File: src/rtl/dff_checker_sat_counter.sv
// Saturating up-counter: counts inc pulses and holds at all-ones.
module sat_counter #(
  parameter int unsigned W = 8
) (
  input  logic         clk,
  input  logic         rst_n,
  input  logic         inc,
  output logic [W-1:0] count
);

  logic [W-1:0] count_q;
  logic [W-1:0] count_d;

  // Next count: advance on inc unless already saturated.
  always_comb begin
    count_d = count_q;
    if (inc && (count_q != '1)) begin
      count_d = count_q + W'(1);
    end
  end

  // Count register with asynchronous active-low clear.
  always_ff @(posedge clk or negedge rst_n) begin
    if (!rst_n) begin
      count_q <= '0;
    end else begin
      count_q <= count_d;
    end
  end

  assign count = count_q;

endmodule : sat_counter

File: config.mk
export PLATFORM = ihp-sg13g2
export DESIGN_NAME = sat_counter
export DESIGN_NICKNAME = d
export VERILOG_FILES = /design/src/rtl/dff_checker_sat_counter.sv
export SDC_FILE = /design/constraint.sdc
export NUM_CORES = 1
export LEC_CHECK = 0
export BUFFER_PORTS_ARGS = -buffer_cell sg13g2_buf_4
export CORE_AREA = 18 18 81 84
export CTS_BUF_LIST = sg13g2_buf_8
export DETAILED_ROUTE_END_ITERATION = 6
export DIE_AREA = 0 0 99 102
export GPL_TIMING_DRIVEN = 1
export SETUP_SLACK_MARGIN = 0.4
export SYNTH_ARGS = -nofsm -noshare
export SYNTH_HDL_FRONTEND = slang
export SYNTH_SLANG_ARGS = --single-unit
File: constraint.sdc
create_clock -name clk -period 1.4 [get_ports clk]
set_clock_uncertainty 0.2 [all_clocks]
set_input_delay 0.28 -clock clk [delete_from_list [all_inputs] [get_ports clk]]
set_output_delay 0.28 -clock clk [all_outputs]
set_load 0.05 [all_outputs]
**Word level (Yosys, flattened, before mapping)**

Cells that the tools add are included.

- Add/sub/neg operators: 1
- Eq/ne operators: 1
- Reduce and logical (&&, ||, !) cells: 1

Operator list:

| operator | number |
|---|---|
| $add A8 B1 Y8 const B | 1 |
| $ne A8 B8 Y1 const B | 1 |
| $logic_and A1 B1 Y1 | 1 |

- Flip-flop bits (word level): 8
- Input port bits: 3
- Word-level logic and storage cells: 4

**Logic depth before layout (Yosys ltp)**

Gate-level depths: netlist of the first run.

- Depth after elaboration: 2
- Mapped depth: 3
- Mapped depth without buffers: 3

**Worst setup path before layout of the first run**

No wires, ideal clock.

- Kind: reg2reg
- Start: reg count_q[1], in the netlist count[1]
- End: reg count_q[6], in the netlist count[6]
- Path buffers: 0
- Data required time: 1.076 ns
- Arrival: 0.938 ns
- Clock period less this slack: 1.262 ns
- Slack: 0.138 ns
- Stages on the path, launching flop included: 4
- Cells stage by stage: dfrbpq_1 and4_2 and4_1 mux2_1

- Cells in the longest elaborated chain, start to end: 2
- Elaborated cells on any way between the ends: 3

Ends and longest elaborated chain:

| what | line | RTL |
|---|---|---|
| start: declaration | 11 | `logic [W-1:0] count_q;` |
| start signal: assignment | 27 | `count_q <= count_d;` |
| parallel branches: the longest is 2 deep, another holds $add A8 B1 Y8 | -- |  |

Parallel ways; which one is timed is not known.
A chain may end at the register's enable or synchronous reset.

**Final worst setup path of the first run**

- Start: in inc
- End: reg count_q[6], in the netlist count[6]

- Cells in the longest elaborated chain, start to end: 1

Ends and longest elaborated chain:

| what | line | RTL |
|---|---|---|
| start: declaration | 7 | `input logic inc,` |
| $logic_and A1 B1 Y1 | 17 | `if (inc && (count_q != '1)) begin` |

No other way between the ends.

==> results of run 1 <==
==> timing repair <==
item / 4_1_cts / 5_1_grt
setup endpoints to repair: 9 / 13
endpoints found under the hold margin: 0 / 0
pin swaps: 3 / 3
setup buffers: 5 / 3
resized for setup: 1 / 12
==> stage by stage <==
step | total power, mW | utilization | instances | setup slack [ns] | cell area [um2]
floorplan | 0.784 | - | 33 | 0.247 | 680
global placement | 0.939 | 0.206 | 43 | 0.158 | 826
detailed placement | 0.948 | 0.206 | 43 | 0.155 | 826
global route | 1.35 | 0.262 | 55 | 0.328 | 1050
CTS | 1.20 | 0.237 | 52 | 0.343 | 949
finish | 1.29 | 0.262 | 55 | 0.354 | 1050
==> critical path, cell delays in order <==
cell and delay [ns]:
buf_16 0.05, and4_2 0.20, and4_1 0.16, mux2_1 0.16
==> where the power goes <==
part           total, mW  switching, mW  internal (mW)
clock              0.224         0.0641          0.159
combinational      0.524          0.269          0.254
sequential         0.541         0.0724          0.468
==> Yosys cell counts (all sizes together) <==
library cell	instances	area, um2
a21o	1	12.7
a21oi	3	27.2
and2	2	18.1
and4	3	45.4
dfrbpq	8	392
mux2	3	54.4
nand2	4	29.0
nand2b	2	18.1
nand3	2	18.1
nor2	1	7.26
o21ai	2	18.1
xnor2	2	29.0
==> cell type report <==
cell class                 count  area (um2)
clock buffer                   3        70.8
timing repair buffer          18         288
sequential                     8         406
clock inverter                 1        5.44
fill                         278        2960
multi-input combinational     25         278
==> kinds of logic after synthesis <==
family / Yosys count / synth area share
compound gates: 6 / 0.0867
xor+xnor: 2 / 0.0434
flops: 8 / 0.585
mux: 3 / 0.0813
simple gates: 14 / 0.203
==> layer usage <==
metal   vias up  share of wire  global-route usage  wire (um)
Metal1      170              -                   -          -
Metal2      139           0.56              0.0475        734
Metal3        4           0.42              0.0334        555
Metal4        0          0.015                   0         19
Metal5        -              0                   0          0
==> path summary, 6_finish.rpt <==
path                       slack, ns  startpoint  cells after the start        to
min reg2reg                     0.10    count[7]                      1  count[7]
min in group asynchronous       0.18       rst_n                      1  count[1]
min                             0.10    count[7]                      1  count[7]
max in group asynchronous       0.80       rst_n                      1  count[5]
max                             0.35         inc                      4  count[6]
max reg2reg                     0.38    count[1]                      3  count[6]
==> impl_metrics.tcl, run 1 <==
set metrics [dict create \
    n_tap_cell 0 \
    drive_gt1_frac 0.491 \
    maxCapViolCount 0 \
    grt_pass1_wl_um 1970 \
    insertion_delay_ns 0.12 \
    power.leakage_nw 193 \
    gp_congestion 0.451 \
    hold_class "reg2reg" \
    cts_buffers 3 \
    syn_area_per_cell_um2 20.3 \
    mostFrequentLayoutCells "buf_8 (8), dfrbpq_2 (8), buf_2 (5), nand2_1 (4), buf_4 (4)" \
    viasPerCell 5.69 \
    syn_area_um2 670 \
    cp-end-kind "flop" \
    post-route-drc-count 0 \
    largest_reg_flops 8 \
    area_growth_pct 56.6 \
    setup_tns_ns 0 \
    status "complete, no violations" \
    groute.usage.overall 0.0199 \
    dr.pass1.iters 2 \
    drv_fanout 0 \
    wl_um 1310 \
    syn_nets 36 \
    hold_buffers 0 \
    post_drt_wl_per_cell_um 23.8 \
    synthesis.instances 33 \
    timing.hold.ws_ns 0.104 \
    cp-start-kind "input port" \
    dpl.hpwl_um 939 \
    cts.path.max_buffers 2 \
    finalCriticalPeriod_ns 1.05 \
    required_ns 1.20 \
    worst_pin_slew_ns 0.133 \
    cts_root_buffer "buf_8" \
    fmax_ghz 0.956 \
    fin_nets 59 \
    drtIter0Drc 13 \
    grt.overflow.total 0 \
    p_per_area_mw_per_mm2 1230 \
    die_area_mm2 0.0101 \
    finalSetupViolations 0 \
    boundaryPins 11 \
    drtAntennaViolNets 0 \
    antenna_found_initial 0 \
    finalHoldViolations 0 \
    grt_max_degree 9 \
    h-tree-depth 1 \
    port_buffers 10 \
    dieWidth_um 99 \
    yosys_warnings 1 \
    n_antenna_cell 0 \
    cts_num_sinks 8 \
    vias 313 \
    ys_types 13 \
    die_y_um 102 \
    grt_pass1_vias 293 \
    clk_pin_slew_ns 0.02 \
    timing.final.crit_share 0.747 \
    peakVddDrop_uv 4840 \
    relSlewSlack 0.947 \
    final_max_slew_viol_count 0 \
    rows 17 \
    crit_fanout 4 \
    crit_type "in2reg" \
    yosysSeqAreaShare 0.585 \
    start_util 0.167 \
    critPathArrivalTime_ns 0.85 \
    grt_setup_unrepaired "yes" \
    core_mm2 0.00401 \
    cts_tree "built" \
    ys_ff_latch 8 \
]
Note: power is estimated with default switching activity, not from simulation.
==> run 2: changes to the inputs <==
clock period = 0.9 ns   (was 1.4 ns; I/O delays follow)
==> impl_metrics.tcl, run 2 (synthesized netlist as in run 1, its figures left out) <==
set metrics [dict create \
    status "finished with violations" \
    violations "negative setup slack" \
    area_growth_pct 104 \
    die_y_um 102 \
    hold_class "in2async" \
    grt_max_degree 9 \
    crit_type "reg2reg" \
    crit_fanout 4 \
    groute.usage.overall 0.0242 \
    grt_pass1_wl_um 2440 \
    antenna_found_initial 0 \
    cp-end-kind "flop" \
    die_area_mm2 0.0101 \
    relSlewSlack 0.941 \
    crit_slowest_cell "and4_2" \
    boundaryPins 11 \
    cts_num_sinks 8 \
    fillCellCount 253 \
    dr.pass1.iters 3 \
    viasPerCell 5.13 \
    worst_pin_slew_ns 0.148 \
    dieWidth_um 99 \
    grt_pass1_vias 378 \
    start_util 0.167 \
    critPathArrivalTime_ns 0.82 \
    finalSetupViolations 12 \
    final_max_slew_viol_count 0 \
    post-route-drc-count 0 \
    power.leakage_nw 182 \
    drv_fanout 0 \
    clk_pin_slew_ns 0.02 \
    n_tap_cell 0 \
    mostFrequentLayoutCells "buf_8 (12), buf_1 (12), dfrbpq_2 (8), buf_2 (7), buf_16 (5)" \
    fmax_ghz 0.981 \
    cts_root_buffer "buf_8" \
    maxCapViolCount 0 \
    path_delay_family "simple AND/OR/NAND/NOR gates" \
    timing.final.crit_share 1.13 \
    port_buffers 10 \
    dpl.hpwl_um 1060 \
    cts.path.max_buffers 2 \
    rows 17 \
    vias 359 \
    hold_buffers 0 \
    drtIter0Drc 35 \
    path_cells "and4_2 -> and4_1 -> mux2_1" \
    gp_congestion 0.451 \
    wl_um 1740 \
    critPathMaxStageDelay_ns 0.20 \
    cts_buffers 3 \
    final_core_util 0.341 \
    core_mm2 0.00401 \
    post_drt_wl_per_cell_um 24.9 \
    grt.overflow.total 0 \
    n_antenna_cell 0 \
    p_per_area_mw_per_mm2 1850 \
    fin_nets 75 \
    fin_ws_ns -0.120 \
    pre_cts_slack_ns -0.229 \
    drtAntennaViolNets 0 \
    finalHoldViolations 0 \
    required_ns 0.70 \
    cp_num_buf_inv 0 \
    drive_gt1_frac 0.514 \
    h-tree-depth 1 \
    cts_tree "built" \
    largest_reg_flops 8 \
    finalCriticalPeriod_ns 1.02 \
    peakVddDrop_uv 5320 \
    cp-start-kind "flop" \
    insertion_delay_ns 0.12 \
    grt_setup_unrepaired "yes" \
]
[run 2: changes by cell type in the layout (fill, tap and decap cells not counted)]
cell / previous run / this run
inv_1: 1 / 0
buf_2: 5 / 7
buf_4: 4 / 1
nand2_1: 4 / 3
buf_16: 1 / 5
buf_1: 3 / 12
buf_8: 8 / 12
nand2_2: 0 / 1
a21oi_2: 0 / 1
a21oi_1: 3 / 2
[run 2: final cells by class]
| class | count | area, um2 | share of cell area |
|---|---|---|---|
| multi-input cells | 25 | 287 | 0.210 |
| repair buffers | 34 | 604 | 0.442 |
| flip-flops and latches | 8 | 406 | 0.297 |
| clock buffers | 3 | 70.8 | 0.0517 |
[run 2: stage by stage]
| step | hold slack [ns] | power [mW] | cells | area [um2] | setup TNS, ns |
|---|---|---|---|---|---|
| 3_5_place_dp | 0.124 | 1.57 | 55 | 916 | -0.975 |
| 5_1_grt | 0.0320 | 2.63 | 70 | 1370 | -1.24 |
| 2_1_floorplan | 0.0771 | 1.23 | 33 | 684 | -1.16 |
| 4_1_cts | 0.0317 | 2.27 | 66 | 1220 | -0.588 |
| 6_report | 0.0322 | 2.53 | 70 | 1370 | -0.754 |
| 3_3_place_gp | 0.128 | 1.55 | 55 | 916 | -0.904 |
[run 2: routing by layer]
layer / wire length (um) / track usage / up-vias / share of wire
Metal2: 1080 / 0.0644 / 154 / 0.62
Metal3: 632 / 0.0353 / 4 / 0.36
Metal4: 27 / 0 / 0 / 0.016
Metal5: 0 / 0 / - / 0
Metal1: - / - / 201 / -
[run 2: report_power, final]
part | internal, mW | switching (mW)
logic | 0.806 | 0.565
clock network | 0.245 | 0.0962
registers | 0.728 | 0.0870
[run 2: what timing repair did]
item | in CTS | in global routing
endpoints found under the setup margin | 24 | 16
setup buffers | 8 | 4
gates resized for setup | 20 | 13
pin swaps | 5 | 4
[run 2: worst paths after layout]
path | endpoint | startpoint | slack (ns) | cells after the start
setup / recovery | count[6] | count[1] | -0.12 | 3
hold / removal | count[3] | rst_n | 0.03 | 1
setup reg to reg | count[6] | count[1] | -0.12 | 3
hold reg to reg | count[2] | count[2] | 0.19 | 3
max in group asynchronous | count[0] | rst_n | 0.45 | 1
min in group clk | count[0] | inc | 0.09 | 3
